$ cat src/rtl/led_seq_pkg.sv
// Shared definitions for the LED pattern sequencer.
// Contents:
//   mode_e : run-time pattern mode encodings driven on the mode port
//   dir_e  : ping-pong travel direction
package led_seq_pkg;

  typedef enum logic [1:0] {
    MODE_ROT_L    = 2'd0,
    MODE_ROT_R    = 2'd1,
    MODE_PINGPONG = 2'd2,
    MODE_HOLD     = 2'd3
  } mode_e;

  typedef enum logic {
    DIR_UP   = 1'b0,
    DIR_DOWN = 1'b1
  } dir_e;

endpackage

$ cat src/rtl/step_timer.sv
// Free-running step timer shared by timed PL blocks.
// Counts clocks while enabled and produces a one-cycle step_tick every
// STEP_CYCLES enabled clocks. While disabled the count is frozen.
// Ports:
//   clk       in  fabric clock
//   rst       in  asynchronous active-high reset
//   enable    in  1 = count, 0 = freeze
//   step_tick out high during the last clock of each step (combinational)
module step_timer #(
  parameter int STEP_CYCLES = 25000000
) (
  input  logic clk,
  input  logic rst,
  input  logic enable,
  output logic step_tick
);

  localparam int CNT_W = $clog2(STEP_CYCLES);
  localparam logic [CNT_W-1:0] LAST_CNT = CNT_W'(STEP_CYCLES - 1);

  logic [CNT_W-1:0] cnt;

  // The tick is the cycle in which the counter sits on its last value, so
  // whatever consumes it updates on the same edge that wraps the counter.
  assign step_tick = enable && (cnt == LAST_CNT);

  // Counter wraps to zero on the tick and holds whenever enable is low.
  always_ff @(posedge clk or posedge rst) begin
    if (rst) begin
      cnt <= '0;
    end else if (step_tick) begin
      cnt <= '0;
    end else if (enable) begin
      cnt <= cnt + CNT_W'(1);
    end
  end

endmodule

$ cat src/rtl/led_sequencer.sv
// LED pattern sequencer: steps a one-hot LED bank every STEP_CYCLES clocks
// in one of four modes and raises a sticky interrupt at the terminal
// position of the sequence.
// Ports:
//   clk          in  fabric clock
//   rst          in  asynchronous active-high reset
//   enable       in  1 = stepping runs, 0 = counter and position frozen
//   mode         in  0 rotate-left, 1 rotate-right, 2 ping-pong, 3 hold
//   intr_en      in  masks o_intr only; pending is unaffected
//   intr_ack     in  one-cycle pulse clearing pending and overrun
//   led          out one-hot LED drive (registered)
//   position     out index of the lit LED (registered)
//   o_intr       out pending & intr_en (registered)
//   intr_overrun out sticky: terminal event while already pending
module led_sequencer
  import led_seq_pkg::*;
#(
  parameter int NUM_LEDS    = 4,
  parameter int STEP_CYCLES = 25000000,
  localparam int POS_W      = $clog2(NUM_LEDS)
) (
  input  logic                clk,
  input  logic                rst,
  input  logic                enable,
  input  logic [1:0]          mode,
  input  logic                intr_en,
  input  logic                intr_ack,
  output logic [NUM_LEDS-1:0] led,
  output logic [POS_W-1:0]    position,
  output logic                o_intr,
  output logic                intr_overrun
);

  localparam logic [POS_W-1:0] LAST_POS = POS_W'(NUM_LEDS - 1);

  logic       step_tick;
  mode_e      mode_q;
  dir_e       dir_q;
  logic       pending;

  mode_e             eff_mode;
  dir_e              cur_dir;
  dir_e              dir_next;
  logic [POS_W-1:0]  pos_next;
  logic              term_evt;
  logic              pending_next;
  logic              overrun_next;

  step_timer #(
    .STEP_CYCLES(STEP_CYCLES)
  ) u_step_timer (
    .clk      (clk),
    .rst      (rst),
    .enable   (enable),
    .step_tick(step_tick)
  );

  // Next position, direction and terminal event. The mode seen on the
  // tick cycle governs that step, so the live input is used on a tick and
  // mode_q (only needed to spot a switch into ping-pong) otherwise.
  always_comb begin
    eff_mode = step_tick ? mode_e'(mode) : mode_q;
    cur_dir  = dir_q;
    dir_next = dir_q;
    pos_next = position;
    term_evt = 1'b0;

    if (step_tick) begin
      case (eff_mode)
        MODE_ROT_L: begin
          pos_next = (position == LAST_POS) ? '0 : position + POS_W'(1);
          term_evt = (pos_next == LAST_POS);
        end
        MODE_ROT_R: begin
          pos_next = (position == '0) ? LAST_POS : position - POS_W'(1);
          term_evt = (pos_next == '0);
        end
        MODE_PINGPONG: begin
          // On entry the stale direction is discarded: only the top end
          // forces a downward start.
          if (mode_q != MODE_PINGPONG) begin
            cur_dir = (position == LAST_POS) ? DIR_DOWN : DIR_UP;
          end
          pos_next = (cur_dir == DIR_UP) ? position + POS_W'(1)
                                         : position - POS_W'(1);
          dir_next = cur_dir;
          if (pos_next == LAST_POS) begin
            dir_next = DIR_DOWN;
          end else if (pos_next == '0) begin
            dir_next = DIR_UP;
            term_evt = 1'b1;
          end
        end
        default: begin
          pos_next = position;
        end
      endcase
    end
  end

  // Interrupt bookkeeping. A terminal event beats a coincident ack, and in
  // that case the ack still retires the earlier event, clearing overrun.
  always_comb begin
    pending_next = pending;
    overrun_next = intr_overrun;
    if (term_evt) begin
      pending_next = 1'b1;
      overrun_next = intr_ack ? 1'b0 : (intr_overrun | pending);
    end else if (intr_ack) begin
      pending_next = 1'b0;
      overrun_next = 1'b0;
    end
  end

  // State and output registers; led and o_intr are derived from the next
  // values so they change on the same edge as position and pending.
  always_ff @(posedge clk or posedge rst) begin
    if (rst) begin
      mode_q       <= MODE_ROT_L;
      dir_q        <= DIR_UP;
      position     <= '0;
      led          <= NUM_LEDS'(1);
      pending      <= 1'b0;
      o_intr       <= 1'b0;
      intr_overrun <= 1'b0;
    end else begin
      if (step_tick) begin
        mode_q <= mode_e'(mode);
      end
      dir_q        <= dir_next;
      position     <= pos_next;
      led          <= NUM_LEDS'(1) << pos_next;
      pending      <= pending_next;
      o_intr       <= pending_next & intr_en;
      intr_overrun <= overrun_next;
    end
  end

endmodule

$ cat config.mk
export PLATFORM = asap7
export DESIGN_NAME = led_sequencer
export DESIGN_NICKNAME = d
export VERILOG_FILES = /design/src/rtl/led_seq_pkg.sv /design/src/rtl/step_timer.sv /design/src/rtl/led_sequencer.sv
export SDC_FILE = /design/constraint.sdc
export NUM_CORES = 1
export LEC_CHECK = 0
export BUFFER_PORTS_ARGS = -buffer_cell BUFx2_ASAP7_75t_R
export CAP_MARGIN = 5
export CELL_PAD_IN_SITES_DETAIL_PLACEMENT = 1
export CELL_PAD_IN_SITES_GLOBAL_PLACEMENT = 2
export CORE_AREA = 1 1 10.2 10.4
export CORNER = BC
export CTS_CLUSTER_SIZE = 40
export DETAILED_ROUTE_END_ITERATION = 16
export DIE_AREA = 0 0 11.2 11.4
export PLACE_DENSITY = 0.79
export SYNTH_ARGS = -nofsm -noshare
export SYNTH_HDL_FRONTEND = slang
export SYNTH_SLANG_ARGS = --single-unit
$ cat constraint.sdc
# times in ps, capacitances in fF
create_clock -name clk -period 230 [get_ports clk]
set_clock_uncertainty 5 [all_clocks]
set_input_delay 34.5 -clock clk [delete_from_list [all_inputs] [get_ports clk]]
set_output_delay 34.5 -clock clk [all_outputs]
set_load 2 [all_outputs]
$ cat asap7_excerpts/config.mk
# Some lines of asap7/config.mk
# The design's config.mk overrides what is set with ?=.
export DONT_USE_CELLS          = *x1p*_ASAP7* *xp*_ASAP7*
export DONT_USE_CELLS          += SDF* ICG*
export MIN_ROUTING_LAYER       ?= M2
export MIN_CLK_ROUTING_LAYER   ?= M4
export MAX_ROUTING_LAYER       ?= M7
$ cat asap7_excerpts/tech.lef
# Some lines of asap7/lef/asap7_tech_1x_201209.lef
LAYER M1
  TYPE ROUTING ;
  DIRECTION VERTICAL ;
  PITCH 0.036 ;
  WIDTH 0.018 ;
END M1
LAYER M2
  TYPE ROUTING ;
  DIRECTION HORIZONTAL ;
  WIDTH 0.018 ;
  PITCH 0.045 0.036 ;
END M2
LAYER M3
  TYPE ROUTING ;
  DIRECTION VERTICAL ;
  PITCH 0.036 ;
  WIDTH 0.018 ;
END M3
LAYER M4
  TYPE ROUTING ;
  DIRECTION HORIZONTAL ;
  PITCH 0.048 ;
  WIDTH 0.024 ;
END M4
LAYER M5
  TYPE ROUTING ;
  DIRECTION VERTICAL ;
  PITCH 0.048 ;
  WIDTH 0.024 ;
END M5
LAYER M6
  TYPE ROUTING ;
  DIRECTION HORIZONTAL ;
  PITCH 0.064 ;
  WIDTH 0.032 ;
END M6
LAYER M7
  TYPE ROUTING ;
  DIRECTION VERTICAL ;
  PITCH 0.064 ;
  WIDTH 0.032 ;
  TYPE ROUTING ;
  DIRECTION VERTICAL ;
END M7
# Some lines of asap7/lef/asap7sc7p5t_28_R_1x_220121a.lef
SITE asap7sc7p5t
  CLASS CORE ;
  SIZE 0.054 BY 0.270 ;
END asap7sc7p5t
$ cat asap7_excerpts/setRC.tcl
# Some lines of asap7/setRC.tcl
# kohm/um and fF/um, for estimates until the routed wires are extracted.
set_layer_rc -layer M2 -resistance 4.62311E-02 -capacitance 1.84542E-01
set_layer_rc -layer M3 -resistance 3.63251E-02 -capacitance 1.53955E-01
set_layer_rc -layer M4 -resistance 2.03083E-02 -capacitance 1.89434E-01
set_layer_rc -layer M5 -resistance 1.93005E-02 -capacitance 1.71593E-01
set_layer_rc -layer M6 -resistance 1.18619E-02 -capacitance 1.76146E-01
set_layer_rc -layer M7 -resistance 1.25311E-02 -capacitance 1.47030E-01
set_wire_rc -signal -resistance 3.23151E-02 -capacitance 1.73323E-01
set_wire_rc -clock -resistance 5.13971E-02 -capacitance 1.44549E-01
$ cat asap7_excerpts/cells.lib
/* An excerpt, not the whole library; the values are those that the flow read. Cells: for some kinds
   of gate, the type with the most total area after synthesis (run 1). It also covers part of the
   worst setup path after layout (run 1). Delay tables are given for some arcs of that path. Of an
   arc's conditions, only those that set its delay on the path are kept. Further tables are
   examples, with their first few index points only. All files have the units and conditions of the
   first. Everything else is left out. */
/* asap7/lib/NLDM/asap7sc7p5t_INVBUF_RVT_FF_nldm_220122.lib.gz */
library (asap7sc7p5t_INVBUF_RVT_FF_nldm_211120) {
  delay_model : table_lookup;
  capacitive_load_unit (1,ff);
  leakage_power_unit : "1pW";
  time_unit : "1ps";
  voltage_unit : "1V";
  nom_temperature : 0;
  nom_voltage : 0.77;
  operating_conditions (PVT_0P77V_0C) {
    process : 1;
    temperature : 0;
    voltage : 0.77;
  }
  lu_table_template (delay_template_7x7_x1) {
    variable_1 : input_net_transition;
    variable_2 : total_output_net_capacitance;
  }
  cell (BUFx6f_ASAP7_75t_R) {
    area : 0.1458;
    pin (Y) {
      direction : output;
      function : "A";
      timing () {
        related_pin : "A";
        timing_sense : positive_unate;
        timing_type : combinational;
        cell_fall (delay_template_7x7_x1) {
          index_1 ("5, 10, 20, 40, 80, 160, 320");
          index_2 ("2.88, 5.76, 11.52, 23.04, 46.08, 92.16, 184.32");
          values ( \
            "11.6621, 13.293, 16.0337, 20.8956, 30.1405, 48.369, 84.7359", \
            "13.3651, 14.9841, 17.745, 22.5971, 31.841, 50.0699, 86.4332", \
            "16.4406, 18.0847, 20.795, 25.6444, 34.9128, 53.1437, 89.5148", \
            "20.8547, 22.59, 25.426, 30.38, 39.6808, 57.9089, 94.2168", \
            "27.0463, 28.9333, 31.9833, 37.1106, 46.4456, 64.7215, 101.006", \
            "35.7222, 37.8226, 41.1084, 46.4533, 55.8543, 74.0139, 110.301", \
            "48.2373, 50.5824, 54.2681, 60.1279, 69.7688, 87.9994, 124.265" \
          );
        }
      }
    }
    pin (A) {
      direction : input;
      capacitance : 1.33316;
      rise_capacitance : 1.33316;
      fall_capacitance : 1.32962;
    }
  }
}
/* asap7/lib/NLDM/asap7sc7p5t_OA_RVT_FF_nldm_211120.lib.gz */
library (asap7sc7p5t_OA_RVT_FF_nldm_211120) {
  lu_table_template (delay_template_7x7_x1) {
    variable_1 : input_net_transition;
    variable_2 : total_output_net_capacitance;
  }
  cell (OA22x2_ASAP7_75t_R) {
    area : 0.1458;
    pin (Y) {
      direction : output;
      function : "(A1 * B1) + (A1 * B2) + (A2 * B1) + (A2 * B2)";
      timing () {
        related_pin : "B2";
        timing_sense : positive_unate;
        timing_type : combinational;
        when : "(A1 * A2 * !B1)";
        cell_fall (delay_template_7x7_x1) {
          index_1 ("5, 10, 20, 40, 80, 160, 320");
          index_2 ("1.44, 2.88, 5.76, 11.52, 23.04, 46.08, 92.16");
          values ( \
            "18.8351, 21.3422, 25.4954, 32.7595, 46.3786, 73.1656, 126.545", \
            "20.2294, 22.743, 26.9007, 34.1684, 47.8022, 74.5832, 127.969", \
            "23.4072, 25.9062, 30.0225, 37.2954, 50.924, 77.7088, 131.089", \
            "28.9126, 31.4856, 35.6695, 42.9398, 56.533, 83.3095, 136.689", \
            "36.6585, 39.354, 43.6581, 50.9578, 64.707, 91.553, 144.915", \
            "47.788, 50.757, 55.2714, 62.7908, 76.5743, 103.388, 157.066", \
            "64.0434, 67.3811, 72.4106, 80.2563, 94.0744, 120.772, 174.194" \
          );
        }
      }
    }
    pin (A1) {
      direction : input;
      capacitance : 0.610814;
      rise_capacitance : 0.603169;
      fall_capacitance : 0.610814;
    }
    pin (A2) {
      direction : input;
      capacitance : 0.649591;
      rise_capacitance : 0.649288;
      fall_capacitance : 0.649591;
    }
    pin (B1) {
      direction : input;
      capacitance : 0.563203;
      rise_capacitance : 0.563203;
      fall_capacitance : 0.562858;
    }
    pin (B2) {
      direction : input;
      capacitance : 0.618206;
      rise_capacitance : 0.618206;
      fall_capacitance : 0.611621;
    }
  }
}
/* asap7/lib/NLDM/asap7sc7p5t_SIMPLE_RVT_FF_nldm_211120.lib.gz */
library (asap7sc7p5t_SIMPLE_RVT_FF_nldm_250407) {
  power_lut_template (power_template_7x7) {
    variable_1 : input_transition_time;
    variable_2 : total_output_net_capacitance;
  }
  cell (AND2x2_ASAP7_75t_R) {
    area : 0.08748;
    cell_leakage_power : 91.3895;
    leakage_power () {
      value : 91.3895;
    }
    pin (Y) {
      direction : output;
      function : "(A * B)";
      internal_power () {
        related_pin : "B";
        rise_power (power_template_7x7) {
          index_1 ("5, 10, 20");
          index_2 ("1.44, 2.88, 5.76");
          values ( \
            "0.577474, 0.596758, 0.615319", \
            "0.568742, 0.585598, 0.606037", \
            "0.557753, 0.568179, 0.590072" \
          );
        }
      }
    }
    pin (A) {
      direction : input;
      capacitance : 0.565527;
      rise_capacitance : 0.565527;
      fall_capacitance : 0.554236;
    }
    pin (B) {
      direction : input;
      capacitance : 0.577011;
      rise_capacitance : 0.576139;
      fall_capacitance : 0.577011;
    }
  }
  cell (XNOR2x2_ASAP7_75t_R) {
    area : 0.16038;
    cell_leakage_power : 154.365;
    leakage_power () {
      value : 154.365;
    }
    pin (Y) {
      direction : output;
      function : "(A * B) + (!A * !B)";
    }
    pin (A) {
      direction : input;
      capacitance : 1.08224;
      rise_capacitance : 1.07583;
      fall_capacitance : 1.08224;
    }
    pin (B) {
      direction : input;
      capacitance : 1.01434;
      rise_capacitance : 1.01434;
      fall_capacitance : 0.918217;
    }
  }
}
/* asap7/lib/NLDM/asap7sc7p5t_SEQ_RVT_FF_nldm_220123.lib */
library (asap7sc7p5t_SEQ_RVT_FF_nldm_220123) {
  power_lut_template (passive_power_template_7x1) {
    variable_1 : input_transition_time;
  }
  cell (DFFASRHQNx1_ASAP7_75t_R) {
    area : 0.37908;
    leakage_power () {
      value : 190.671;
    }
    pin (QN) {
      direction : output;
      function : "IQN";
    }
    pin (CLK) {
      direction : input;
      capacitance : 0.503152;
      rise_capacitance : 0.503152;
      fall_capacitance : 0.502958;
      internal_power () {
        when : "(!D * !RESETN * !SETN * !QN)";
        rise_power (passive_power_template_7x1) {
          index_1 ("5, 10");
          values ( \
            "0.3345, 0.32966" \
          );
        }
      }
    }
    pin (D) {
      direction : input;
      capacitance : 0.623429;
      rise_capacitance : 0.623429;
      fall_capacitance : 0.620511;
    }
    pin (RESETN) {
      direction : input;
      capacitance : 0.802909;
      rise_capacitance : 0.802909;
      fall_capacitance : 0.800303;
    }
    pin (SETN) {
      direction : input;
      capacitance : 1.16446;
      rise_capacitance : 1.16211;
      fall_capacitance : 1.16446;
    }
    ff (IQN,IQNN) {
      clear : "!SETN";
      clocked_on : "CLK";
      next_state : "!D";
      preset : "!RESETN";
    }
  }
}
### Word-level counts from Yosys, hierarchy flattened

Index checks and enable logic that the tools add are counted.

| storage, ports and cells | value |
|---|---|
| register bits | 37 |
| output and inout bits | 8 |
| logic and storage cells | 52 |

| cells by class | value |
|---|---|
| add/sub/neg operators | 3 |
| eq/ne operators | 7 |
| shifts and indexed selects | 1 |
| mux-type cells | 23 |
| bitwise gates (word level) | 2 |
| reduce and logical (&&, ||, !) cells | 8 |

Operators by type and width:

| operator | number |
|---|---|
| $mux W25 | 2 |
| $add A25 B1 Y25 const B | 1 |
| $eq A25 B25 Y1 const B | 1 |
| $mux W1 | 14 |
| $mux W2 | 5 |
| $eq A2 B2 Y1 const B | 4 |
| $logic_not A2 Y1 | 4 |
| $pmux W2 S3 | 1 |
| $reduce_bool A2 Y1 | 2 |
| $shl A1 B2 Y4 const A | 1 |
| $pmux W1 S3 | 1 |
| $add A2 B1 Y2 const B | 1 |
| $eq A2 B1 Y1 const B | 1 |
| $ne A2 B2 Y1 const B | 1 |
| $reduce_and A2 Y1 | 1 |
| $sub A2 B1 Y2 const B | 1 |
| $and A1 B1 Y1 | 1 |
| $logic_and A1 B1 Y1 | 1 |
| $or A1 B1 Y1 | 1 |

### Logic depth before layout (Yosys ltp)

Gate-level depths: netlist (run 1).

| depth | value |
|---|---|
| depth after elaboration | 14 |
| mapped depth | 8 |
| mapped depth without buffers | 6 |

### Cells and area by module

Synthesis (run 1) repeated with hierarchy kept, for this count alone.

| unflattened totals | value |
|---|---|
| cells, all modules | 217 |
| area, all modules | 31.843 µm² |

By module, submodules not included:

| module | times used | cells an instance | area each (µm²) | sequential area each (µm²) |
|---|---|---|---|---|
| step_timer | 1 | 141 | 21.637 | 9.477 |
| led_sequencer | 1 | 76 | 10.206 | 4.549 |

### Least setup slack after synthesis (run 1)

Ideal clock, no wire load.

| timing | value |
|---|---|
| path type | register to register |
| start | register u_step_timer.cnt[0] |
| end | register u_step_timer.cnt[19] |
| setup time | 14.6 ps |
| arrival | 227.9 ps |
| required time | 210.4 ps |
| slack | -17.6 ps |
| stages on the path, launching flop included | 8 |
| buffers on the path | 1 |
| period minus slack after synthesis | 247.6 ps |
| path through | DFFASRHQNx1 OR2x6 OR5x1 BUFx2 OR4x1 OR3x1 XOR2x2 AND2x2 |

| between the ends | value |
|---|---|
| cells in the longest elaborated chain, start to end | 3 |
| elaborated cells on any way between the ends | 6 |
| classes of those cells | 1 x add/sub; 1 x eq/ne; 2 x mux; 2 x reduce/logical |

RTL lines:

| element | line | RTL |
|---|---|---|
| start, declared | step_timer.sv:21 | `logic [CNT_W-1:0] cnt;` |
| start signal, assigned | step_timer.sv:34 | `cnt <= cnt + CNT_W'(1);` |
| $add A25 B1 Y25 / $eq A25 B25 Y1 (equally long branches) | step_timer.sv:34, step_timer.sv:25 |  |
| $mux W25 / $logic_and A1 B1 Y1 (equally long branches) | step_timer.sv:33, step_timer.sv:25 |  |
| $mux W25 / $reduce_bool A2 Y1 (equally long branches) | n/a |  |

Parallel ways exist; a longest one is shown, timed or not. The select of a mux whose other input is x is not followed.
A chain may end at the register's enable or synchronous reset.

### Worst setup path in the final report (run 1)

| timing | value |
|---|---|
| start | register u_step_timer.cnt[4] |
| end | register pending |

| between the ends | value |
|---|---|
| cells in the longest elaborated chain, start to end | 7 |
| elaborated cells on any way between the ends | 9 |
| classes of those cells | 3 x eq/ne; 4 x mux; 2 x reduce/logical |

RTL lines:

| element | line | RTL |
|---|---|---|
| $eq A25 B25 Y1 (*) | step_timer.sv:25 | `assign step_tick = enable && (cnt == LAST_CNT);` |
| $logic_and A1 B1 Y1 (*) | step_timer.sv:25 |  |
| $mux W2 | n/a |  |
| $eq A2 B2 Y1, or another cell as far along | n/a |  |
| $pmux W1 S3 | led_sequencer.sv:69 | `case (eff_mode)` |
| $mux W1 (*) | led_sequencer.sv:68 | `if (step_tick) begin` |
| $mux W1 (*) | led_sequencer.sv:106 | `if (term_evt) begin` |
| named net pending_next | led_sequencer.sv:46 | `logic pending_next;` |
| end signal, assigned | led_sequencer.sv:133 | `pending <= pending_next;` |
| end, declared | led_sequencer.sv:39 | `logic pending;` |

Mark *: on every way through the listed nets, which the timed path passes. The rest lies on a longest branch.

### Cells and area after synthesis (run 1), for the excerpt's cell types

Instances and area:

| cell | number | area (µm²) |
|---|---|---|
| DFFASRHQNx1 | 37 | 14.026 |
| AND2x2 | 19 | 1.662 |
| XNOR2x2 | 9 | 1.443 |
| BUFx6f | 1 | 0.146 |
| OA22x2 | 1 | 0.146 |
| other types (30) | 148 | 13.632 |
| total | 215 | 31.055 |

### Worst setup path after layout (run 1), arc by arc

Loads are pin plus wire capacitance. Wire resistance can move a delay away from a plain table lookup.

| start of the path | value |
|---|---|
| path type | register to register |
| clock arrival at the launching flip-flop | 37.9 ps |

Arcs:

| cell | arc | edge in and out | input wire delay (ps) | slew at the input (ps) | fanout | load capacitance (fF) | cell delay (ps) | arrival at the output (ps) |
|---|---|---|---|---|---|---|---|---|
| DFFASRHQNx1 | CLK -> QN | rise -> fall | 0.0 | 24.5 | 3 | 2.31 | 49.5 | 87.4 |
| OR3x1 | A -> Y | fall -> fall | 0.1 | 24.3 | 2 | 1.35 | 25.2 | 112.7 |
| OR4x2 | D -> Y | fall -> fall | 0.1 | 12.0 | 2 | 1.85 | 33.6 | 146.4 |
| OR5x1 | A -> Y | fall -> fall | 0.2 | 13.3 | 1 | 1.39 | 29.5 | 176.2 |
| BUFx6f | A -> Y | fall -> fall | 0.1 | 15.0 | 11 | 10.76 | 17.7 | 194.0 |
| AO21x1 | A1 -> Y | fall -> fall | 2.6 | 16.1 | 1 | 0.59 | 17.1 | 213.7 |
| AO32x1 | B1 -> Y | fall -> fall | 0.0 | 6.6 | 3 | 2.23 | 25.4 | 239.2 |
| OA22x2 | B2 -> Y | fall -> fall | 0.3 | 16.3 | 1 | 0.73 | 21.0 | 260.4 |

| at the end point | value |
|---|---|
| arrival | 260.5 ps |
| required time | 260.5 ps |
| slack | 0.0 ps |

==> impl_results.md, run 1 <==
* Ys Warns at 1
* Post-route setup slack at -0.000250 ps
* Site row count at 34
* Fill cell count at around 580
* Register area share after synthesis at 45.2%
* Fin. max-slew vios at 0
* Vias at 2198
* # placed instances at about 360
* Fmax at 4350 MHz
* Setup TNS at 0 ps
* Simple logic cell fraction of the synthesized area at 28.0%
* CTS tree: built
* Post-Syn Area per Cell at 0.144 µm²
* Core area at roughly 84 µm²
* Synthesized flop and latch total at 37
* Outcome: finished with violations
* Adder and majority cell fraction of the synthesized area at 0%
* Total track usage at 5.75%
* Sequential share of power at 42.6%
* CP Max Fanout at 11
* Clk root buf: BUFx2
* Worst Max-Slew Pin Slew at around 73 ps
* Footprint of the multi-input gates at 15.1 µm²
* Uppermost layer routed: M5
* WL final at 581 µm
* Initial core utilization at 37.1%
* Crit Path Class: flop to flop
* Residual DRC at 0
* Hold Path Class: input pin to asynchronous set/reset pin
* Die width at 11.2 µm
* Clock buffer count from CTS at 5
* Largest net degree at the start of global routing at 31
* Mean routed wirelength per cell at 1.57 µm
* ANT cells at 0
* Min Tclk post-route at 230 ps
* Cell variety after synth at 35
* Design internal power at approximately 0.00046 W
* M3 Wirelength at 293 µm
* Synth area leaders: DFFASRHQNx1 (45%), AND2x2 (5.4%), XNOR2x2 (4.6%)
* Combinational share of power at 37.4%
* Slew HR at 77.0%
* Complex-gate fraction of the synthesized area at 12.1%
* Synthesized cell area at between 30 and 40 µm²
* Clk pwr share at 20.0%
* Worst vdd ir at 3.84 mV
* RSZ-0062 raised after global routing: true
* Antenna-violating nets left at 0
* Length of routed wiring on M2 at about 250 µm
* Die footprint at 128 µm²
* Clock slew at reported path FFs at between 20 and 30 ps
* GRT Residual Overflow at 0
* Leading area contributor after synthesis: DFFASRHQNx1
* Buffers on Ports at 14
* Critical path endpoint category: flop
* Startpoint types: flop
* Final worst path period share at 100%
* Top Ports at 15
* DIE HEIGHT at 11.4 µm
* Ys async rst share at between 90% and 100%
* Final Hold Fails at 0
* Switching share of power at ~33%
* Cell count after synthesis at 215
* Synth top area share at 45.2%
* Drt first pass iters at 3
* Placement Setup Slack at 0.501 ps
* Clock sink total at 37
* Post-synthesis xor/xnor area fraction at 8.26%
* Largest family of logic cells by synthesized area: simple AND/OR/NAND/NOR gates
* Iter 0 DRT Violations at 53
* M4 wire len at 20 µm
* Area growth syn-to-layout at 25.6%
* Number of global-route vias before repair at 2120
* First-pass GRT wire length at 969 µm
* Clock latency on the worst-skew pair at 39 ps
* Pleak at 21.3 nW
* H-tree levels at 2
* MaxCap Viol Count at 0
* Final #Nets at 307
* Ys flop type: DFFASRHQNx1
* Critical Path RT at 260 ps
* PnR Total Power at 0.000689 W
* CTS Buffer Depth at 2
* Final Instance Count excl. Fillers at 369
* Hpwl dp at roughly 450 µm
* RD Place Congestion at just over 0.5
* Failing checks: setup timing
* Final count of negative-setup-slack endpoints at 0
* Share of layout cells above drive strength 1 at 39.2%
* Pwr/cell area at 17700 nW/µm²
* Drt via density at around 6
* FF/Latch Area at 14.0 µm²
* Critical Path AT at 260 ps
* Switch Pwr at 0.000228 W
## per-layer routing
layer,vias to the layer above,track usage [%]
M1,867,-
M2,1277,13.2
M3,40,11.6
M4,14,1.52
M5,0,1.69
M6,0,0
M7,-,0
## critical path, stage by stage (launching register included)
cell and delay [ps]:
DFFASRHQNx1 49, OR3x1 25, OR4x2 34, OR5x1 30, BUFx6f 18, AO21x1 17
AO32x1 25, OA22x2 21
## final cells by class
type	count	share of cell area (%)
Clock buffer	7	1.57
Clock inverter	1	0.187
Inverter	30	3.36
Multi-Input combinational cell	139	38.6
Sequential cell	37	35.9
Tap cell	68	5.08
Tie cell	37	4.15
Timing Repair Buffer	50	11.1
## cell usage after synthesis, types with 2 or more instances
cell / number
NOR2x1: 9
AND3x1: 10
AO21x1: 9
INVx1: 30
OR2x2: 3
OA211x2: 4
XOR2x2: 7
AND5x1: 5
OA21x2: 8
AND2x2: 19
OR4x1: 7
NAND2x1: 5
NOR3x1: 3
OR3x2: 2
OR3x1: 11
DFFASRHQNx1: 37
BUFx2: 6
AND4x1: 3
OR5x1: 5
XNOR2x2: 9
OAI21x1: 8
AO32x1: 2
## power groups by stage
stage               clock [W]  combinational (W)  sequential, W
floorplan                   0           0.000173       0.000309
global placement            0           0.000250       0.000299
detailed placement          0           0.000252       0.000300
CTS                  0.000142           0.000254       0.000294
global route         0.000148           0.000270       0.000297
finish               0.000138           0.000258       0.000294
## cell families (layout without fill, tap and decap cells)
kind of cell / Yosys count / count (layout)
buf+inv: 38 / 88
other cells: 1 / 37
xor+xnor: 16 / 16
flops: 37 / 37
compound gates: 35 / 35
simple gates: 88 / 88
## registers in the layout, indices dropped and copies added, names as in the netlist
| register | flops |
|---|---|
| dir_q | 1 |
| mode_q | 2 |
| led | 4 |
| intr_overrun | 1 |
| pending | 1 |
| position | 2 |
| o_intr | 1 |
| u_step_timer.cnt | 25 |
## worst paths after layout
check                                                 start                               end  slack (ps)  cells past startpoint
max in group asynchronous                               rst               mode_q[0]$_DFF_PP0_         148                      4
min in group clk                                    intr_en                  o_intr$_DFF_PP0_           9                      3
min                                                     rst             position[1]$_DFF_PP0_           8                      3
max reg2reg                 u_step_timer.cnt[4]$_DFFE_PP0P_                 pending$_DFF_PP0_     -0.0002                      7
max                         u_step_timer.cnt[4]$_DFFE_PP0P_                 pending$_DFF_PP0_     -0.0002                      7
min reg2reg                u_step_timer.cnt[10]$_DFFE_PP0P_  u_step_timer.cnt[10]$_DFFE_PP0P_          50                      1
## stage by stage
stage / utilization [%] / hold WS (ps) / instance area, µm²
floorplan: - / 36.6 / 32.7
global placement: 45.2 / 39.4 / 37.8
detailed placement: 45.2 / 39.4 / 37.8
CTS: 46.3 / 6.79 / 38.8
global route: 46.6 / 6.31 / 39.0
finish: 46.6 / 8.23 / 39.0
## layout by cell type (no fill, tap or decap), drive strengths merged, types with 2 or more instances in the layout
cell,instances
XOR2,7
XNOR2,9
OR5,6
BUF,57
AND4,3
OA21,8
TIEHI,37
OR3,14
AO32,2
NOR2,9
AND5,5
NAND2,5
INV,31
DFFASRHQN,37
OA211,4
OAI21,8
OR2,5
AND2,19
NOR3,3
AND3,10
AO21,10
OR4,8
## timing repair
action	CTS	global route
setup buffers	1	3
setup endpoints to repair	2	9
hold buffers	1	0
endpoints found under the hold margin	6	0
resized for setup	0	0
pin swaps	1	5
Note: power is estimated with default switching activity, not from simulation.
==> inputs of run 2 (changes only) <==
--- a/config.mk
+++ b/config.mk
@@ -5,15 +5,16 @@
 export SDC_FILE = /design/constraint.sdc
 export NUM_CORES = 1
 export LEC_CHECK = 0
+export ABC_AREA = 1
 export BUFFER_PORTS_ARGS = -buffer_cell BUFx2_ASAP7_75t_R
 export CAP_MARGIN = 5
 export CELL_PAD_IN_SITES_DETAIL_PLACEMENT = 1
 export CELL_PAD_IN_SITES_GLOBAL_PLACEMENT = 2
-export CORE_AREA = 1 1 10.2 10.4
+export CORE_AREA = 1 1 11.5 11.7
 export CORNER = BC
 export CTS_CLUSTER_SIZE = 40
 export DETAILED_ROUTE_END_ITERATION = 16
-export DIE_AREA = 0 0 11.2 11.4
+export DIE_AREA = 0 0 12.5 12.7
 export PLACE_DENSITY = 0.79
 export SYNTH_ARGS = -nofsm -noshare
 export SYNTH_HDL_FRONTEND = slang
==> impl_results.md, run 2 <==
* Outcome: finished, final reports clean
* M3 Wirelength at about 420 µm
* Top reg by flops: u_step_timer.cnt
* Clock sink total at 37
* Drt first pass iters at 2
* Slew HR at 74.0%
* Most frequent cells in the layout: BUFx3 (55), INVx1 (40), NAND2x1 (38), DFFASRHQNx1 (37), TIEHIx1 (37)
* Critical Path RT at 252 ps
* Leading cell type in the layout, fill and taps excluded: BUFx3
* Critical Path AT at 245 ps
* GRT Residual Overflow at 0
* Most frequent cell after synthesis: INVx1
* Core area at 110 µm²
* Cell variety after synth at 31
* Vias at between 2000 and 3000
* Final #Nets at 417
* Register area share after synthesis at 35.5%
* Cells along the critical path: INVx2, NAND2x1, NOR2x1, NAND2x1, NOR2x1, NAND3x1, NAND2x2, NOR2x2, AOI21x1, INVx1, OAI21x1, NOR2x1
* CP Max Fanout at 4
* Fin. max-slew vios at 0
* H-tree levels at 2
* Worst Max-Slew Pin Slew at 83.1 ps
* RD Place Congestion at ~0.54
* Startpoint types: flop
* WL final at 788 µm
* Site row count at 39
* Iter 0 DRT Violations at 39
* Complex-gate fraction of the synthesized area at a little under an eighth
* Simple logic cell fraction of the synthesized area at 41.3%
* Max reg flops at 25
* Fmax at 4480 MHz
* Clock slew at reported path FFs at 26 ps
* Ys Warns at 1
* Pwr/cell area at 13200 nW/µm²
* Mean routed wirelength per cell at 1.61 µm
* Worst vdd ir at 4.19 mV
* Largest net degree at the start of global routing at 26
* Number of global-route vias before repair at between 2000 and 3000
* CTS tree: built
* Slowest stage delay, CP at 58 ps
* Clk root buf: BUFx2
* Final Instance Count excl. Fillers at 489
* RSZ-0062 raised after global routing: true
* Post-synthesis xor/xnor area fraction at 3.66%
* Largest family of logic cells by synthesized area: simple AND/OR/NAND/NOR gates
* CP dominant cell by count: NOR2x1
* Final worst path period share at 97.0%
* Min Tclk post-route at 223 ps
* Clock buffer count from CTS at 5
* Total track usage at 6.43%
* Slowest-stage cell, CP: DFFASRHQNx1
* Ys async rst share at between 90% and 100%
* MaxCap Viol Count at 0
* First-pass GRT wire length at roughly 1300 µm
* Length of routed wiring on M2 at roughly 320 µm
* M4 wire len at 34 µm
* Post-Syn Area per Cell at 0.132 µm²
* Buffers on Ports at 14
* Final Hold Fails at 0
* Adder and majority cell fraction of the synthesized area at 0%
* Most frequent cells after synthesis: INVx1 (42), NAND2x1 (40), DFFASRHQNx1 (37), NOR2x1 (34)
* Die footprint at 159 µm²
* DIE HEIGHT at 12.7 µm
* Pleak at 29.8 nW
* Largest regs: u_step_timer.cnt x25, led x4
* Leading area contributor after synthesis: DFFASRHQNx1
* Hold Path Class: input pin to asynchronous set/reset pin
* Synth top area share at between 30% and 40%
* Family with the most delay on the worst path: simple AND/OR/NAND/NOR gates
* Die width at 12.5 µm
* ANT cells at 0
* Share of layout cells above drive strength 1 at 35.5%
* Critical path endpoint category: flop
* Antenna-violating nets left at 0
* Top Ports at 15
* Final count of negative-setup-slack endpoints at 0
* Drt via density at between 5 and 6
* Synthesized flop and latch total at 37
* Synthesized cell area at slightly below 40 µm²
* Initial core utilization at 36.0%
* Min Hold Slack at between 2 and 3 ps
* # placed instances at 457
* Cell count after synthesis at approximately 300
* Residual DRC at 0
* Ys flop type: DFFASRHQNx1
* WP buf/inv at 2
* Synth area leaders: DFFASRHQNx1 (36%), NAND2x1 (8.9%), NOR2x1 (7.5%)
* Crit Path Class: flop to flop
* Area growth syn-to-layout at 27.1%
* Clock latency on the worst-skew pair at 40 ps
* CTS Buffer Depth at 2
* Hpwl dp at 636 µm
==> run 2: cell types whose count changed after synthesis, moves of 10 or more <==
cell,before,now
OR3x1,11,1
INVx1,30,42
INVx2,0,14
NAND2x2,0,10
AOI21x1,1,11
NOR2x1,9,34
NAND3x1,1,14
NAND2x1,5,40
==> run 2: power breakdown <==
part           switching, W  internal [W]
clock network     0.0000828     0.0000976
logic              0.000115      0.000124
registers         0.0000260      0.000218
total              0.000223      0.000440
==> run 2: per-layer routing <==
layer / part of all wire, % / track usage (%) / up-vias
M7: 0 / 0 / -
M6: 0 / 0 / 0
M5: 1.6 / 1.60 / 0
M4: 4.3 / 1.44 / 10
M3: 53 / 13.5 / 62
M2: 41 / 14.7 / 1538
M1: - / - / 1123
==> run 2: path summary, 6_finish.rpt <==
kind	from	to	slack [ps]	depth (start not counted)
max	u_step_timer.cnt[14]$_DFFE_PP0P_	led[2]$_DFF_PP0_	7	12
min reg2reg	intr_overrun$_DFFE_PP0P_	intr_overrun$_DFFE_PP0P_	46	2
min	rst	led[2]$_DFF_PP0_	3	2
max in group asynchronous	rst	u_step_timer.cnt[12]$_DFFE_PP0P_	151	3
max reg2reg	u_step_timer.cnt[14]$_DFFE_PP0P_	led[2]$_DFF_PP0_	7	12
min in group clk	intr_ack	intr_overrun$_DFFE_PP0P_	4	3
==> run 2: cell type report <==
type	count	area [µm²]
fillers	748	59.6
flip-flops and latches	37	14.0
tie cells	37	1.62
multi-input cells	203	22.7
well taps	78	2.27
clock buffers	8	0.948
inverters	56	2.70
repair buffers	70	5.90
==> run 2: through the flow <==
| step | setup TNS (ps) | cell area [µm²] | setup WS (ps) | total power, W | util [%] |
|---|---|---|---|---|---|
| 3_3_place_gp | 0 | 46.8 | 3.91 | 0.000443 | 42.7 |
| 4_1_cts | 0 | 48.0 | 0.192 | 0.000626 | 43.7 |
| 5_1_grt | -3.55 | 50.2 | -1.69 | 0.000689 | 45.7 |
| 3_5_place_dp | 0 | 46.8 | 3.62 | 0.000446 | 42.7 |
| 2_1_floorplan | 0 | 41.0 | 0.538 | 0.000395 | - |
| 6_report | 0 | 50.2 | 6.89 | 0.000664 | 45.7 |
==> run 2: cells by family (layout without fill, tap and decap cells) <==
group | Yosys count | in the layout
and+or+nand+nor | 152 | 152
buffers and inverters | 58 | 134
AOI/OAI and AO/OA | 42 | 42
DFF | 37 | 37
xor gates and xnor gates | 9 | 9
other | 1 | 37
==> run 2: repair_timing <==
item                                   CTS  global route
gates resized for setup                  0             8
setup endpoints to repair                2            14
endpoints found under the hold margin    1             0
pin swaps                                0            19
setup buffers                            1            22
hold buffers                             1             0
